`src/rtl/pheap_level_pkg.sv`:
```
// +--------------------------------------------------------------------------+
// | pheap_level_pkg : shared types and helpers for pipelined-heap levels     |
// | Rev 1.0                                                                  |
// +--------------------------------------------------------------------------+
`default_nettype none

package pheap_level_pkg;

  localparam int PQ_LEVELS = 4;
  localparam int KEY_W     = 8;
  localparam int VAL_W     = 8;
  // Root capacity is 2**PQ_LEVELS-1, so PQ_LEVELS bits cover every level.
  localparam int CAP_W     = PQ_LEVELS;

  typedef struct packed {
    logic [KEY_W-1:0] key;
    logic [VAL_W-1:0] value;
  } kv_t;

  typedef struct packed {
    kv_t              kv;
    logic [CAP_W-1:0] cap;
    logic             active;
  } entry_t;

  typedef enum logic [1:0] {
    ENQ     = 2'd0,
    DEQ     = 2'd1,
    ENQ_DEQ = 2'd2
  } opcode_t;

  typedef enum logic [1:0] {
    WAIT       = 2'd0,
    DONE       = 2'd1,
    NEXT_LEVEL = 2'd2
  } done_t;

  localparam kv_t    KV_EMPTY    = '0;
  localparam entry_t ENTRY_EMPTY = '0;

  // Strict ordering: equal keys never beat each other.
  function automatic logic beats(input logic min_heap, input kv_t a, input kv_t b);
    return min_heap ? (a.key < b.key) : (a.key > b.key);
  endfunction

  function automatic logic [CAP_W-1:0] cap_max(input int levels, input int level);
    return CAP_W'((1 << (levels - level + 1)) - 1);
  endfunction

endpackage

`default_nettype wire

```
`src/rtl/pheap_level_mem.sv`:
```
// +--------------------------------------------------------------------------+
// | pheap_level_mem : entry register file, 1 write port, 2 pair-read ports   |
// | Rev 1.0                                                                  |
// +--------------------------------------------------------------------------+
`default_nettype none

module pheap_level_mem
  import pheap_level_pkg::*;
#(
  parameter int     AW          = 1,
  parameter entry_t RESET_ENTRY = ENTRY_EMPTY,
  localparam int    PW          = (AW > 1) ? AW - 1 : 1,
  localparam int    N           = 1 << AW
) (
  input  logic          clk,
  input  logic          rst,
  input  logic          we,
  input  logic [AW-1:0] waddr,
  input  entry_t        wdata,
  input  logic [PW-1:0] ra_pair,
  output entry_t        ra_l,
  output entry_t        ra_r,
  input  logic [PW-1:0] rb_pair,
  output entry_t        rb_l,
  output entry_t        rb_r
);

  entry_t r_mem [N];

  always_ff @(posedge clk or negedge rst) begin
    if (!rst) begin
      for (int i = 0; i < N; i++) begin
        r_mem[i] <= RESET_ENTRY;
      end
    end else if (we) begin
      r_mem[waddr] <= wdata;
    end
  end

  // A two-entry level has a single pair, so the pair indices carry no information.
  if (AW == 1) begin : g_single_pair
    logic w_unused_pair;
    assign w_unused_pair = ^{ra_pair, rb_pair};
    assign ra_l = r_mem[0];
    assign ra_r = r_mem[1];
    assign rb_l = r_mem[0];
    assign rb_r = r_mem[1];
  end else begin : g_multi_pair
    assign ra_l = r_mem[{ra_pair, 1'b0}];
    assign ra_r = r_mem[{ra_pair, 1'b1}];
    assign rb_l = r_mem[{rb_pair, 1'b0}];
    assign rb_r = r_mem[{rb_pair, 1'b1}];
  end

endmodule

`default_nettype wire

```
`src/rtl/pheap_level.sv`:
```
// +--------------------------------------------------------------------------+
// | pheap_level : interior/leaf level controller of the pipelined heap       |
// | Rev 1.0                                                                  |
// +--------------------------------------------------------------------------+
`default_nettype none

module pheap_level
  import pheap_level_pkg::*;
#(
  parameter int  LEVEL    = 2,
  parameter int  LEVELS   = PQ_LEVELS,
  parameter bit  MIN_HEAP = 1'b0,
  localparam int AW       = LEVEL - 1,
  localparam int PW       = (LEVEL > 2) ? LEVEL - 2 : 1
) (
  input  logic          clk,
  input  logic          rst,
  input  logic          start,
  input  opcode_t       op,
  input  kv_t           in,
  input  logic [AW-1:0] addr,
  output done_t         done,
  input  logic [PW-1:0] raddrTop,
  output entry_t        rTopL,
  output entry_t        rTopR,
  output logic [AW-1:0] raddrBot,
  input  entry_t        rBotL,
  input  entry_t        rBotR,
  output logic          start_next,
  output opcode_t       op_next,
  output kv_t           out,
  output logic [AW:0]   addr_next,
  output logic          overflow
);

  typedef enum logic {
    IDLE   = 1'b0,
    UPDATE = 1'b1
  } state_t;

  localparam logic [CAP_W-1:0] c_cap_max     = cap_max(LEVELS, LEVEL);
  localparam entry_t           c_reset_entry = '{kv: KV_EMPTY, cap: c_cap_max, active: 1'b0};

  state_t           r_state;
  state_t           w_state_next;
  opcode_t          r_op;
  kv_t              r_in;
  logic [AW-1:0]    r_addr;

  entry_t           w_own_l;
  entry_t           w_own_r;
  entry_t           w_cur;
  entry_t           w_cl;
  entry_t           w_cr;
  entry_t           w_wdata;
  kv_t              w_best_kv;
  logic             w_best_right;
  logic             w_any_child;
  logic             w_end_pos;
  logic             w_we;
  logic [PW-1:0]    w_own_pair;
  logic [CAP_W-1:0] w_cap_inc;

  always_ff @(posedge clk or negedge rst) begin
    if (!rst) begin
      r_state <= IDLE;
    end else begin
      r_state <= w_state_next;
    end
  end

  always_ff @(posedge clk or negedge rst) begin
    if (!rst) begin
      r_op   <= ENQ;
      r_in   <= KV_EMPTY;
      r_addr <= '0;
    end else if (r_state == IDLE && start) begin
      r_op   <= op;
      r_in   <= in;
      r_addr <= addr;
    end
  end

  pheap_level_mem #(
    .AW          (AW),
    .RESET_ENTRY (c_reset_entry)
  ) u_mem (
    .clk     (clk),
    .rst     (rst),
    .we      (w_we),
    .waddr   (r_addr),
    .wdata   (w_wdata),
    .ra_pair (w_own_pair),
    .ra_l    (w_own_l),
    .ra_r    (w_own_r),
    .rb_pair (raddrTop),
    .rb_l    (rTopL),
    .rb_r    (rTopR)
  );

  if (AW == 1) begin : g_own_single_pair
    assign w_own_pair = '0;
  end else begin : g_own_pair
    assign w_own_pair = r_addr[AW-1:1];
  end

  assign w_cur = r_addr[0] ? w_own_r : w_own_l;

  // The bottom level has no children: they look permanently empty and full.
  if (LEVEL == LEVELS) begin : g_leaf
    logic w_unused_children;
    assign w_unused_children = ^{rBotL, rBotR};
    assign w_cl = ENTRY_EMPTY;
    assign w_cr = ENTRY_EMPTY;
  end else begin : g_interior
    assign w_cl = rBotL;
    assign w_cr = rBotR;
  end

  always_comb begin
    w_any_child = w_cl.active | w_cr.active;
    if (w_cl.active && w_cr.active) begin
      w_best_right = beats(MIN_HEAP, w_cr.kv, w_cl.kv);
    end else begin
      w_best_right = w_cr.active;
    end
    w_best_kv = w_best_right ? w_cr.kv : w_cl.kv;
    w_cap_inc = (w_cur.cap == c_cap_max) ? w_cur.cap : w_cur.cap + CAP_W'(1);
  end

  always_comb begin
    w_state_next = r_state;
    done         = DONE;
    start_next   = 1'b0;
    op_next      = r_op;
    out          = KV_EMPTY;
    overflow     = 1'b0;
    w_end_pos    = 1'b0;
    w_we         = 1'b0;
    w_wdata      = w_cur;

    case (r_state)
      IDLE: begin
        if (start) begin
          w_state_next = UPDATE;
          done         = WAIT;
        end
      end
      UPDATE: begin
        w_state_next = IDLE;
        case (r_op)
          ENQ: begin
            if (w_cur.cap == '0) begin
              overflow = 1'b1;
            end else if (!w_cur.active) begin
              w_we           = 1'b1;
              w_wdata.kv     = r_in;
              w_wdata.cap    = w_cur.cap - CAP_W'(1);
              w_wdata.active = 1'b1;
            end else begin
              // Loser sinks toward the roomier subtree to keep the heap balanced.
              w_we        = 1'b1;
              w_wdata.cap = w_cur.cap - CAP_W'(1);
              start_next  = 1'b1;
              op_next     = ENQ;
              done        = NEXT_LEVEL;
              w_end_pos   = (w_cr.cap > w_cl.cap);
              if (beats(MIN_HEAP, r_in, w_cur.kv)) begin
                w_wdata.kv = r_in;
                out        = w_cur.kv;
              end else begin
                out        = r_in;
              end
            end
          end
          DEQ: begin
            if (w_cur.active) begin
              w_we        = 1'b1;
              w_wdata.cap = w_cap_inc;
              if (!w_any_child) begin
                w_wdata.kv     = KV_EMPTY;
                w_wdata.active = 1'b0;
              end else begin
                w_wdata.kv = w_best_kv;
                start_next = 1'b1;
                op_next    = DEQ;
                out        = w_best_kv;
                w_end_pos  = w_best_right;
                done       = NEXT_LEVEL;
              end
            end
          end
          ENQ_DEQ: begin
            w_we           = 1'b1;
            w_wdata.active = 1'b1;
            if (w_any_child && beats(MIN_HEAP, w_best_kv, r_in)) begin
              w_wdata.kv = w_best_kv;
              start_next = 1'b1;
              op_next    = ENQ_DEQ;
              out        = r_in;
              w_end_pos  = w_best_right;
              done       = NEXT_LEVEL;
            end else begin
              w_wdata.kv = r_in;
            end
          end
          default: ;
        endcase
      end
      default: w_state_next = IDLE;
    endcase
  end

  assign raddrBot  = r_addr;
  assign addr_next = {r_addr, w_end_pos};

endmodule

`default_nettype wire

```
`config.mk`:
```
export PLATFORM = asap7
export DESIGN_NAME = pheap_level
export DESIGN_NICKNAME = d
export VERILOG_FILES = /design/src/rtl/pheap_level_pkg.sv /design/src/rtl/pheap_level_mem.sv /design/src/rtl/pheap_level.sv
export SDC_FILE = /design/constraint.sdc
export NUM_CORES = 1
export LEC_CHECK = 0
export ABC_AREA = 1
export BUFFER_PORTS_ARGS = -buffer_cell BUFx4_ASAP7_75t_R
export CAP_MARGIN = 5
export CORE_MARGIN = 0.5
export CORE_UTILIZATION = 55
export CORNER = TC
export CTS_CLUSTER_DIAMETER = 20
export CTS_CLUSTER_SIZE = 40
export DETAILED_ROUTE_END_ITERATION = 10
export GPL_ROUTABILITY_DRIVEN = 0
export PLACE_DENSITY = 0.79
export SETUP_SLACK_MARGIN = 20.0
export SYNTH_ARGS = -nofsm -noshare
export SYNTH_HDL_FRONTEND = slang
export SYNTH_SLANG_ARGS = --single-unit
```
`constraint.sdc`:
```
# times in ps, capacitances in fF
create_clock -name clk -period 775 [get_ports clk]
set_input_delay 116.25 -clock clk [delete_from_list [all_inputs] [get_ports clk]]
set_output_delay 116.25 -clock clk [all_outputs]
set_load 1 [all_outputs]
```
**Yosys cells after proc, flatten, opt, wreduce, memory -nomap -nowiden**

Cells that the tools add are included.

- Flip-flop bits (word level): 62
- Output and inout port bits: 67

- Reduce and logical (&&, ||, !) cells: 6
- Add/sub/neg operators: 2
- Bitwise operators: 3
- Equal/unequal tests: 3
- Mux-type cells: 61
- $lt $le $gt $ge: 6

Operators with widths:

| cell | number |
|---|---|
| 16-bit 2-to-1 mux | 10 |
| 21-bit 2-to-1 mux | 5 |
| 16-bit one-hot mux with 3 select lines | 2 |
| 42-bit bitwise mux | 1 |
| 8-bit greater-than comparator | 3 |
| 2-bit 2-to-1 mux | 11 |
| 21-bit demux with 1-bit select | 1 |
| 1-bit 2-to-1 mux | 20 |
| 20-bit 2-to-1 mux | 1 |
| 1-bit one-hot mux with 3 select lines | 4 |
| 2-bit one-hot mux with 3 select lines | 2 |
| 4-bit one-hot mux with 2 select lines | 1 |
| 4-bit by 1-bit adder with 4-bit output, second input constant | 1 |
| 4-bit by 3-bit equality test with 1-bit output, second input constant | 1 |
| 4-bit greater-than comparator | 1 |
| 1-bit logical AND | 4 |
| 4-bit zero test | 1 |
| 4-bit 2-to-1 mux | 1 |
| 2-bit one-hot mux with 2 select lines | 1 |
| 4-bit by 1-bit subtractor with 4-bit output, second input constant | 1 |
| 2-bit by 1-bit equality test with 1-bit output, second input constant | 1 |
| 2-bit equality test, second input constant | 1 |
| 2-bit greater-or-equal comparator, second input constant | 1 |
| 2-bit zero test | 1 |
| 5 further kinds | 5 |

**Logic depth before layout (Yosys ltp)**

Gate-level depths: netlist of run 1.

- Depth in word-level cells: 9
- Depth in mapped cells: 20
- Mapped depth without buffers: 18

**Hierarchy**

From an unflattened synthesis of run 1, not the netlist that was laid out.

- Cells, all modules: 1023
- Area total of the unflattened synthesis: 116.421 sq um

Modules (own cells, without submodules):

| module | times used | cells each | area each (sq um) | seq. area each (sq um) |
|---|---|---|---|---|
| pheap_level | 1 | 729 | 73.658 | 7.582 |
| pheap_level_mem | 1 | 294 | 42.763 | 15.921 |

**Worst setup path before layout of run 1**

Ideal clock, no wire load.

- Kind: input-to-output
- From: in rBotL[18] (netlist name)
- To: out out[10] (netlist name)
- Cell stages on the path: 20
- Path buffers: 3
- Data required time: 658.8 ps
- Arrival time: 516.4 ps
- Setup slack: 142.4 ps
- Cell sequence: BUFx3 INVx1 NAND2x1 AOI21x1 AOI21x1 OAI21x1 AOI21x1 NOR2x2 BUFx6f NOR2x1 OAI21x1 NAND2x1 NOR2x1 NAND2x1 OAI21x1 NAND3x2 INVx4 BUFx6f OAI21x1 AOI21x1

RTL lines:

| item | RTL line | source |
|---|---|---|
| start: declaration | pheap_level.sv:27 | `input entry_t rBotL,` |
| end: declaration | pheap_level.sv:31 | `output kv_t out,` |

**Worst setup path after layout of run 1**

- From: in rBotL[19] (netlist name)
- To: out done[0]

- Word-level cells in the longest chain between the ends: 8

Ends and longest elaborated chain:

| item | RTL line | source |
|---|---|---|
| 8-bit greater-than comparator | pheap_level_pkg.sv:43 | `return min_heap ? (a.key < b.key) : (a.key > b.key);` |
| 1-bit 2-to-1 mux | pheap_level.sv:122 | `if (w_cl.active && w_cr.active) begin` |
| 16-bit 2-to-1 mux (*) | pheap_level.sv:127 | `w_best_kv = w_best_right ? w_cr.kv : w_cl.kv;` |
| 8-bit greater-than comparator (*) | pheap_level_pkg.sv:43 |  |
| 1-bit logical AND (*) | pheap_level.sv:196 | `if (w_any_child && beats(MIN_HEAP, w_best_kv, r_in)) begin` |
| 2-bit 2-to-1 mux (*) | pheap_level.sv:196 |  |
| 2-bit one-hot mux with 3 select lines (*) | pheap_level.sv:151 | `case (r_op)` |
| 2-bit one-hot mux with 2 select lines (*) | pheap_level.sv:142 | `case (r_state)` |
| end: declaration | pheap_level.sv:22 | `output done_t done,` |

Every way passes the cells marked *; elsewhere a longest branch is shown, timed or not.

==> key figures, run 1 <==
Detailed routing
  – M3 Wirelength: 1060 um
  – Wl on M2: 812 um
  – 1st-pass router iterations: 4
  – Drt total wl: 2170 um
  – Post-DRT Antenna Nets: 0
  – M4 WL post-DR: between 200 and 250 um
  – Vias: between 8000 and 9000
  – Via density: between 6 and 7
  – Post-DR wirelength/cell: 1.88 um
  – DRC violations left: 0
  – DR iter-0 viols: between 100 and 150

Floorplanning
  – Die X-Extent: ~15 um
  – # IOs: around 130
  – Initial Utilization: a little under three fifths
  – Row count: between 40 and 50
  – Die footprint: around 210 um2
  – Die height: between 10 and 15 um
  – Core footprint: between 150 and 200 um2

Cells and area
  – Nets: ~1100
  – Synth-to-layout area growth: 16.4%
  – # fillers: between 1000 and 1500
  – Core Util, Final: around two thirds
  – Antenna cells: 0
  – Design Area, Final: between 100 and 150 um2
  – Fraction of final layout cells sized beyond drive strength 1: between 20% and 30%

Critical path
  – Data arrival time of the critical path: between 500 and 600 ps
  – Crit start category: primary input
  – Crit Path Class: primary input to output port
  – Crit-path cells: BUFx4, XOR2x2, NOR2x2, NAND2x2, INVx2, NAND2x1, AOI21x1, NOR2x2, NAND2x1, AOI21x1, NOR2x1, NAND2x1, NOR2x1, AOI21x1, NAND3x2, INVx4, OA21x2, NOR2x1, BUFx4
  – Max stage delay cell, worst path: NOR2x2
  – CP peak stage delay: between 40 and 50 ps
  – Worst Path Required: approximately 660 ps
  – CP Max Fanout: 18
  – CP endpoint kind: output port

Timing
  – Max Clock Skew: roughly 3.7 ps
  – Fin crit period: between 700 and 800 ps
  – Setup Total Neg Slack: 0 ps
  – RSZ-0062 raised after global routing: no
  – Slew headroom: between 20% and 30%
  – Setup Viol. Count Final: 0
  – Final Hold Viols: 0
  – Slew @ Worst Pin: between 200 and 250 ps
  – Fmax: roughly 1400 MHz
  – Final Max Tran Viols: 0
  – Final period util: 91.5%

Min path
  – HP Class: register to register

Clocking
  – Setup repair bufs after CTS: 0
  – # hold bufs at CTS: 0
  – PostCTS Resize Cnt: 0
  – Skew-Pair Late Insertion Delay: roughly 63 ps
  – Root Buffer: BUFx4
  – CTS Buf Count: 9
  – CTS H-tree depth: 3
  – Worst-path clk slew: between 20 and 25 ps
  – CTS max path bufs: 2
  – TritonCTS clock tree: built
  – Num Clock Sinks: 62

Yosys
  – Most frequent cell after synthesis: INVx1
  – Syn avg cell area: 0.112 um2
  – Most frequent cells after synthesis: 143 x INVx1, 139 x NOR2x1, 109 x AOI21x1, 97 x OAI21x1, 84 x NAND2x1
  – Yosys Warn Count: 1
  – Synthesized cell area: 100 um2
  – Synth top area cells: DFFASRHQNx1 23%, AOI21x1 13%, NOR2x1 12%, OAI21x1 11%, NAND2x1 7.3%
  – Ys async rst share: between 90% and 100%
  – Biggest area consumer among synthesized cells: DFFASRHQNx1
  – Yosys reg bits: a little over 60
  – Sequential fraction of the synthesis area: 23.4%
  – Distinct cells, synth: 35
  – Synthesized netlist cell count: 899
  – Top_reg_cell synth: DFFASRHQNx1
  – Share of the synthesized area in the top cell type: between 20% and 30%

Placement
  – Placement Cell Area: between 100 and 150 um2
  – Dpl hpwl: around 1700 um
  – PortBufs: 130

Power
  – Pwr dens: slightly above 5000 nW/um2
  – Max rail drop VDD: around 0.0022 V
  – Pleak: slightly below 0.09 uW

Outcome
  – Status: complete, no violations

Global route
  – Pin count of the biggest net entering global routing: between 60 and 70
  – Total gr overflow: 0
  – Total GRT Usage: 13.0%
  – First-pass GRT wire length: about 3500 um
  – Vias in the first global route: between 7000 and 8000

Job
  – Max-cap violation count: 0
-- critical path: cells and delay by family --
kind	cells	cell delay, ps
AOI/OAI and AO/OA	4	113
xor gates and xnor gates	1	38
buffers and inverters	4	105
and+or+nand+nor	10	210
-- layout by cell type, fill, tap and decap left out, types with 2 or more instances in the layout --
cell / count
NOR3x1: 2
INVx4: 2
XOR2x1: 3
NOR2x1: 139
NAND3x1: 6
NAND2x2: 2
TIEHIx1: 62
BUFx3: 7
BUFx2: 2
AND3x1: 9
AO22x1: 3
XOR2x2: 5
AOI22x1: 3
OA21x2: 30
OA22x2: 12
AOI21x1: 109
BUFx4: 139
XNOR2x2: 4
OAI21x1: 97
AO21x1: 60
INVx2: 4
NOR2x2: 3
MAJx2: 2
AO221x1: 11
OR3x1: 2
OA211x2: 6
NAND2x1: 84
AND2x2: 36
INVx1: 143
DFFASRHQNx1: 62
-- layout make-up --
| type | count | area (um2) | share of cell area (%) |
|---|---|---|---|
| Inverter | 148 | 6.58 | 5.62 |
| Multi-Input combinational cell | 632 | 65.8 | 56.3 |
| Sequential cell | 62 | 23.5 | 20.1 |
| Clock inverter | 2 | 0.190 | 0.162 |
| Timing Repair Buffer | 137 | 13.9 | 11.9 |
| Tie cell | 62 | 2.71 | 2.32 |
| Clock buffer | 13 | 1.44 | 1.23 |
| Tap cell | 98 | 2.86 | 2.44 |
-- state kept, by name, summed over array words and instances, names as in the netlist --
name        cells
r_in           16
u_mem.ra_l     21
raddrBot        1
r_state         1
r_op            2
u_mem.ra_r     21
-- power by group --
part,switching (uW),internal [uW]
clock network,35.8,34.4
logic,217,163
registers,23.1,128
-- per-stage QoR --
step	setup slack [ps]	hold WS (ps)	total power, uW	cells
3_5_place_dp	71.2	73.7	532	1139
2_1_floorplan	142	74.6	448	960
5_1_grt	45.5	73.9	626	1154
3_3_place_gp	75.7	73.4	529	1139
4_1_cts	70.3	73.5	601	1154
6_report	65.8	73.3	602	1154
-- final timing paths --
check,from,endpoint,slack [ps],cells after the start
setup / recovery,rBotL[19],done[0],66,19
hold / removal,u_mem.ra_l[6]$_DFFE_PN0P_,u_mem.ra_l[6]$_DFFE_PN0P_,73,3
setup reg to reg,raddrBot$_DFFE_PN0P_,u_mem.ra_l[4]$_DFFE_PN0P_,185,12
hold reg to reg,u_mem.ra_l[6]$_DFFE_PN0P_,u_mem.ra_l[6]$_DFFE_PN0P_,73,3
max in group asynchronous,rst,u_mem.ra_r[3]$_DFFE_PN1P_,626,1
min in group asynchronous,rst,r_in[2]$_DFFE_PN0P_,78,1
-- kinds of logic after synthesis --
group / count (synthesis) / share of synthesized area (%)
xor gates and xnor gates: 12 / 1.96
and+or+nand+nor: 285 / 25.9
other: 1 / 0.0435
AOI/OAI and AO/OA: 333 / 37.4
DFF: 62 / 23.4
buffers and inverters: 204 / 11.1
adders and majority gates: 2 / 0.261
-- metal layers --
| metal | part of all wire (%) | track usage, % |
|---|---|---|
| M2 | 37 | 31.0 |
| M3 | 49 | 25.7 |
| M4 | 11 | 4.04 |
| M5 | 2.6 | 2.40 |
| M6 | 0 | 0 |
| M7 | 0 | 0 |
Power figures use the tool's default switching activity.
==> run 2: changes to the inputs <==
--- a/config.mk
+++ b/config.mk
@@ -8,6 +8,7 @@
 export ABC_AREA = 1
 export BUFFER_PORTS_ARGS = -buffer_cell BUFx4_ASAP7_75t_R
 export CAP_MARGIN = 5
+export CORE_ASPECT_RATIO = 0.9
 export CORE_MARGIN = 0.5
 export CORE_UTILIZATION = 55
 export CORNER = TC
@@ -17,6 +18,9 @@
 export GPL_ROUTABILITY_DRIVEN = 0
 export PLACE_DENSITY = 0.79
 export SETUP_SLACK_MARGIN = 20.0
+export SLEW_MARGIN = 40
 export SYNTH_ARGS = -nofsm -noshare
 export SYNTH_HDL_FRONTEND = slang
+export SYNTH_HIERARCHICAL = 1
+export SYNTH_MINIMUM_KEEP_SIZE = 0
 export SYNTH_SLANG_ARGS = --single-unit
==> run 2 against run 1 <==
  * Core utilization is 3.9 points lower
  * First-iteration DRC count is 2.1% lower
  * Sequential power increased by 3%
  * Count of clock-buffer cells in the layout is 1 higher
  * Sequential share of layout area decreased by 1.7 points
  * Sequential cell count did not move
  * Global-route usage is 0.74 points lower
  * Synthesized cell count rose by 14%
  * Fmax rose by 0.44%
  * Non-clock buffer count is 10 higher
  * Hold slack worse by 3.8 ps
  * Via count grew 6.9%
  * Critical endpoint is now out[7]
  * Highest routed layer unchanged
==> key figures, run 2 <==
Critical path
  – CP Launch Point: raddrBot$_DFFE_PN0P_
  – Worst Path Required: 659 ps (about the same)
  – Data arrival time of the critical path: 590 ps (-3 ps)
  – Crit Path Class: register to output port
  – CP Max Fanout: 18 (unchanged)
  – CP top delay family: compound AO/OA/AOI/OAI gates
  – R2R Setup Slk: 149 ps (-36 ps)
  – Max stage delay cell, worst path: DFFASRHQNx1
  – Crit start category: register
  – CP peak stage delay: 81 ps (+33 ps)
  – Crit-path cells: BUFx3, BUFx3, AND2x2, AOI21x1, XOR2x2, AO21x1, AO21x1, AO21x1, AOI21x1, INVx2, AO21x1, AND2x2, AOI21x1, BUFx4
  – CP dominant cell by count: AO21x1
  – Buffer and inverter count on the worst path: 4 (unchanged)
  – CP endpoint kind: output port
  – R2R Path Start: raddrBot$_DFFE_PN0P_

Floorplanning
  – Die height: 14.8 um (+2.0%)
  – Die footprint: 242 um2 (+15%)
  – Core footprint: 206 um2 (+16%)
  – Row count: 50 (+2.0%)
  – Die X-Extent: 16.3 um (+13%)
  – # IOs: 132 (unchanged)
  – Initial Utilization: 56.4% (about the same)

Cells and area
  – Footprint of the multi-input gates: 74.6 um2 (+13%)
  – Commonest non-fill, non-tap cells in the layout: 153 x INVx1, 139 x BUFx4, 123 x AOI21x1
  – Commonest non-fill, non-tap cell in the layout: INVx1
  – Core Util, Final: 61.9% (-3.9 points)
  – Synth-to-layout area growth: 9.62%
  – Antenna cells: 0 (unchanged)
  – # fillers: 1132 (+5.4%)
  – Nets: 1198 (+7.3%)
  – Fraction of final layout cells sized beyond drive strength 1: 26.7% (+2.2 points)
  – Storage element area: 23.5 um2 (unchanged)

Clocking
  – CTS Buf Count: 9 (unchanged)
  – Num Clock Sinks: 62 (unchanged)
  – CTS max path bufs: 2 (unchanged)
  – CTS H-tree depth: 3 (unchanged)
  – Skew-Pair Late Insertion Delay: 64 ps (about the same)
  – Root Buffer: BUFx4
  – # hold bufs at CTS: 0 (unchanged)
  – Worst-path clk slew: 20 ps (-2 ps)
  – TritonCTS clock tree: built

Timing
  – Setup Viol. Count Final: 0 (unchanged)
  – Max Clock Skew: 4.44 ps (+0.694 ps)
  – Final period util: 91.1% (-0.40 points)
  – Slew headroom: 45.2% (+16 points)
  – Fin crit period: 706 ps (-3.13 ps)
  – Fin worst setup slack: 68.9 ps (+3.13 ps)
  – RSZ-0062 raised after global routing: no
  – Setup Total Neg Slack: 0 ps (unchanged)
  – Slew @ Worst Pin: 175 ps (-49.7 ps)
  – Final Max Tran Viols: 0 (unchanged)
  – Fmax: 1420 MHz (+0.44%)
  – Final Hold Viols: 0 (unchanged)

Yosys
  – Biggest area consumer among synthesized cells: DFFASRHQNx1
  – Ys async rst share: 100% (unchanged)
  – Synthesized netlist cell count: 1023 (+14%)
  – Most frequent cell after synthesis: INVx1
  – Yosys Warn Count: 33 (+32)
  – Top_reg_cell synth: DFFASRHQNx1
  – Synth top area cells: DFFASRHQNx1 20%, AOI21x1 12%, OAI21x1 9.3%, NAND2x1 9.1%, NAND3x1 6.2%
  – Synthesized cell area: 116 um2 (+16%)
  – Yosys reg bits: 62 (unchanged)
  – Syn avg cell area: 0.114 um2 (+1.8%)
  – Share of the synthesized area in the top cell type: 20.2% (-3.2 points)
  – Most frequent cells after synthesis: 154 x INVx1, 123 x AOI21x1, 121 x NAND2x1, 93 x OAI21x1, 80 x BUFx2
  – Distinct cells, synth: 40 (+14%)
  – Sequential fraction of the synthesis area: 20.2% (-3.2 points)

Placement
  – Dpl hpwl: 1820 um (+10%)
  – Placement Setup Slack: 69.6 ps (-1.59 ps)
  – PortBufs: 130 (unchanged)

Detailed routing
  – Wl on M2: 929 um (+14%)
  – Highest routed layer: M5
  – Via density: 6.97 (-0.23%)
  – M3 Wirelength: 1120 um (+5.4%)
  – DRC violations left: 0 (unchanged)
  – Post-DRT Antenna Nets: 0 (unchanged)
  – Post-DR wirelength/cell: 1.90 um (+0.98%)
  – 1st-pass router iterations: 3 (-1)
  – Vias: 8614 (+6.9%)
  – M4 WL post-DR: 252 um (+3.3%)
  – Drt total wl: 2350 um (+8.2%)
  – DR iter-0 viols: 137 (-2.1%)

Power
  – Internal Power: 387 uW (+19%)
  – Pleak: 0.0930 uW (+4.1%)
  – Switch Pwr: 358 uW (+30%)
  – Max rail drop VDD: 0.00238 V (+8.8%)
  – Sw Ratio: 48.1% (+2.3 points)
  – Clock power frac: 9.5% (-2.2 points)
  – Pwr dens: 5840 nW/um2 (+14%)
  – Logic gate share of total power: 69.7% (+6.5 points)
  – Sequential Power Share: 20.8% (-4.4 points)

Global route
  – Pin count of the biggest net entering global routing: 64 (+1.6%)
  – Total GRT Usage: 12.2% (-0.74 points)
  – Vias in the first global route: 7778 (+4.1%)
  – First-pass GRT wire length: 3790 um (+7.0%)
  – Total gr overflow: 0 (unchanged)

Job
  – Max-cap violation count: 0 (unchanged)

Min path
  – Worst Hold Launch: u_mem/ra_r[4]$_DFFE_PN0P_
  – HP Class: register to register

Outcome
  – Status: complete, no violations
-- run 2: cells by family after synthesis --
logic type / Yosys count / synth area share (%)
buffers and inverters: 265 / 15.6
and+or+nand+nor: 361 / 31.4
AOI/OAI and AO/OA: 317 / 30.7
DFF: 62 / 20.2
adders and majority gates: 2 / 0.225
xor gates and xnor gates: 13 / 1.80
other: 3 / 0.113
-- run 2: worst register-to-register path: stages (launching register included) --
cell and delay (ps):
DFFASRHQNx1 81, BUFx3 41, BUFx3 30, AND2x2 22, AOI21x1 28, XOR2x2 36
AO21x1 25, AO21x1 23, AO21x1 23, AOI21x1 54, OAI21x1 62, BUFx3 56
AND2x2 39, OAI21x1 14, AOI21x1 13, AOI21x1 23, NAND3x1 16, NAND2x1 21
-- run 2: repair_timing --
| item | 4_1_cts | 5_1_grt |
|---|---|---|
| setup buffers | 0 | 3 |
| gates resized for setup | 1 | 0 |
| endpoints found under the setup margin | 15 | 15 |
-- run 2: area by class of cell --
| cell class | instances | area share (%) |
|---|---|---|
| inverter | 158 | 5.60 |
| clock buffer | 14 | 1.29 |
| tie | 62 | 2.12 |
| sequential | 62 | 18.4 |
| tap | 100 | 2.28 |
| timing repair buffer | 147 | 11.8 |
| multi-input combinational | 693 | 58.5 |
-- run 2: worst paths after layout --
kind	to	cells past startpoint
setup / recovery	out[7]	14
hold / removal	u_mem/ra_r[4]$_DFFE_PN0P_	3
setup reg to reg	u_mem/ra_r[7]$_DFFE_PN0P_	17
hold reg to reg	u_mem/ra_r[4]$_DFFE_PN0P_	3
max in group asynchronous	u_mem/ra_r[1]$_DFFE_PN1P_	1
min in group asynchronous	r_in[1]$_DFFE_PN0P_	1
-- run 2: metal layers --
layer	up-vias	track usage [%]
M1	3381	-
M2	4628	30.6
M3	529	23.4
M4	76	3.54
M5	0	2.07
M6	0	0
M7	-	0
-- run 2: per-stage QoR --
stage | hold WS, ps | cells | area (um2) | total power (uW)
2_1_floorplan | 67.4 | 1082 | 119 | 616
3_3_place_gp | 68.9 | 1217 | 125 | 667
3_5_place_dp | 69.6 | 1217 | 125 | 673
4_1_cts | 69.4 | 1231 | 127 | 744
5_1_grt | 72.0 | 1236 | 128 | 777
6_report | 69.5 | 1236 | 128 | 745
-- run 2: power by group through the flow --
stage,clock network [uW],registers [uW],logic [uW]
floorplan,0,151,464
global placement,0,158,510
detailed placement,0,159,514
CTS,71.8,156,516
global route,75.1,157,544
finish,71.0,155,519
==> run 3: changes to the inputs <==
--- a/config.mk
+++ b/config.mk
@@ -21,6 +21,4 @@
 export SLEW_MARGIN = 40
 export SYNTH_ARGS = -nofsm -noshare
 export SYNTH_HDL_FRONTEND = slang
-export SYNTH_HIERARCHICAL = 1
-export SYNTH_MINIMUM_KEEP_SIZE = 0
 export SYNTH_SLANG_ARGS = --single-unit
==> run 3 against run 2 <==
  * Hold slack better by 3.3 ps
  * Global-route usage up 0.66 points
  * Final cell count down 6.3%
  * Critical path depth up 5
  * Combinational power down 26%
  * Sequential share of layout area up 1.4 points
  * Die area down 13%
  * Via count down 5.8%
  * Core utilization up 3.8 points
  * Worst setup slack worse by 11 ps
  * Sequential cell count unchanged
  * Non-clock buffer count down 3
  * Largest power group unchanged
==> key figures, run 3 (synthesized netlist as in run 1, its figures left out) <==
Clocking
  – # hold bufs at CTS: 0 (unchanged)
  – Worst-path clk slew: 21 ps (about the same)
  – Skew-Pair Late Insertion Delay: 64 ps (about the same)
  – PostCTS Resize Cnt: 0 (-1)
  – CTS H-tree depth: 3 (unchanged)
  – CTS max path bufs: 2 (unchanged)
  – Setup repair bufs after CTS: 0 (unchanged)
  – TritonCTS clock tree: built
  – Root Buffer: BUFx4
  – CTS Buf Count: 9 (unchanged)
  – Num Clock Sinks: 62 (unchanged)

Critical path
  – R2R Path Start: raddrBot$_DFFE_PN0P_
  – CP endpoint kind: output port
  – CP dominant cell by count: OAI21x1
  – Max stage delay cell, worst path: NAND2x2
  – CP Max Fanout: 27 (+9)
  – CP top delay family: simple AND/OR/NAND/NOR gates
  – Worst Reg-to-Reg Cells: 13 (-4)
  – Worst Path Required: 659 ps (about the same)
  – Buffer and inverter count on the worst path: 5 (+1)
  – R2R Setup Slk: 181 ps (+32 ps)
  – CP peak stage delay: 71 ps (-11 ps)
  – Data arrival time of the critical path: 601 ps (+11 ps)
  – Crit Path Class: primary input to output port
  – Crit-path cells: BUFx4, XOR2x2, NOR2x2, NAND2x2, INVx2, AOI21x1, OAI21x1, NAND2x2, NOR2x1, OAI21x1, INVx1, OAI21x1, AOI21x1, OAI21x1, NAND3x2, INVx4, OA21x2, NOR2x1, BUFx4
  – Crit start category: primary input
  – Crit Reg-Reg Endpoint: u_mem.ra_r[8]$_DFFE_PN0P_

Floorplanning
  – Row count: 47 (-6.0%)
  – Die height: 13.8 um (-6.6%)
  – Die footprint: 211 um2 (-13%)
  – Core footprint: 180 um2 (-13%)
  – # IOs: 132 (unchanged)
  – Initial Utilization: 55.7% (-0.68 points)
  – Die X-Extent: 15.2 um (-6.7%)

Timing
  – Slew @ Worst Pin: 182 ps (+6.95 ps)
  – WHS: 72.9 ps (+3.33 ps)
  – Fin worst setup slack: 57.7 ps (-11.3 ps)
  – Fmax: 1390 MHz (-1.6%)
  – Slew headroom: 43.0% (-2.2 points)
  – Max Clock Skew: 4.17 ps (-0.274 ps)
  – RSZ-0062 raised after global routing: no
  – Setup Viol. Count Final: 0 (unchanged)
  – Final period util: 92.6% (+1.5 points)
  – Final Max Tran Viols: 0 (unchanged)
  – Setup Total Neg Slack: 0 ps (unchanged)
  – Final Hold Viols: 0 (unchanged)
  – Fin crit period: 717 ps (+11.3 ps)

Cells and area
  – Design Area, Final: 118 um2 (-7.3%)
  – Nets: 1124 (-6.2%)
  – Commonest non-fill, non-tap cell in the layout: INVx1
  – Fraction of final layout cells sized beyond drive strength 1: 25.0% (-1.7 points)
  – Antenna cells: 0 (unchanged)
  – Commonest non-fill, non-tap cells in the layout: 143 x INVx1, 139 x NOR2x1, 139 x BUFx4
  – Synth-to-layout area growth: 17.8%

Min path
  – HP Class: primary input to async pin

Detailed routing
  – Drt total wl: 2200 um (-6.3%)
  – DR iter-0 viols: 198 (+45%)
  – 1st-pass router iterations: 4 (+1)
  – Post-DRT Antenna Nets: 0 (unchanged)
  – DRC violations left: 0 (unchanged)
  – Vias: 8112 (-5.8%)
  – Via density: 7.01 (+0.52%)
  – Post-DR wirelength/cell: 1.90 um (about the same)

Global route
  – First-pass GRT wire length: 3500 um (-7.6%)
  – Pin count of the biggest net entering global routing: 63 (-1.6%)
  – Total GRT Usage: 12.9% (+0.66 points)
  – Vias in the first global route: 7284 (-6.4%)
  – Total gr overflow: 0 (unchanged)

Placement
  – PortBufs: 130 (unchanged)
  – Placement Cell Area: 116 um2 (-7.7%)
  – Placement Setup Slack: 60.6 ps (-9.05 ps)
  – Dpl hpwl: 1690 um (-7.4%)

Power
  – Pwr dens: 5180 nW/um2 (-11%)
  – Max rail drop VDD: 0.00157 V (-34%)
  – Pleak: 0.0929 uW (about the same)
  – Power, Total: 613 uW (-18%)

Outcome
  – Status: complete, no violations

Job
  – Max-cap violation count: 0 (unchanged)
run 3: cell types whose count changed in the layout (fill, tap and decap cells not counted), moves of 22 or more:
cell	previous run	this run
NOR2x1	76	139
NAND3x1	45	6
NAND2x2	24	2
NAND2x1	121	84
AND2x2	66	36
run 3: final cells by class:
type	count	area, um2
multi-input cells	632	65.8
fillers	1051	61.9
flip-flops and latches	62	23.5
repair buffers	144	15.2
inverters	148	6.58
well taps	94	2.74
tie cells	62	2.71
clock buffers	14	1.65
clock inverters	2	0.146
run 3: through the flow:
step / utilization [%] / instances
floorplan: - / 960
global placement: 63.9 / 1134
detailed placement: 64.3 / 1138
CTS: 65.2 / 1154
global route: 65.7 / 1158
finish: 65.7 / 1158
run 3: worst max-delay path by stage:
stage / from / end / slack [ps] / cells past startpoint
2_1_floorplan: rBotL[18] / out[10] / 142 / 20
3_3_place_gp: rBotL[19] / done[0] / 67 / 19
3_5_place_dp: rBotL[19] / done[0] / 61 / 19
4_1_cts: rBotL[19] / done[0] / 59 / 19
5_1_grt: raddrBot$_DFFE_PN0P_ / out[7] / 37 / 12
6_report: rBotL[19] / done[0] / 58 / 19
run 3: power by group:
part	switching [uW]	internal, uW	total, uW
registers	24.0	128	152
logic	218	168	386
clock network	35.3	39.3	74.7
total	277	336	613
run 3: worst register-to-register path, stage by stage (launching register included):
cell         delay, ps
DFFASRHQNx1        127
INVx1               41
BUFx3               46
AO21x1              47
XOR2x2              37
OR3x1               27
AO21x1              25
OAI21x1             23
OA21x2              84
OA21x2              61
AOI21x1             13
OAI21x1             11
OAI21x1             17
AOI21x1             15
run 3: per-layer routing:
metal / GRT usage (%) / wire length (um) / part of all wire, %
M7: 0 / 0 / 0
M3: 24.3 / 1050 / 48
M4: 3.32 / 278 / 13
M5: 2.29 / 48 / 2.2
M2: 33.3 / 824 / 37
M6: 0 / 0 / 0
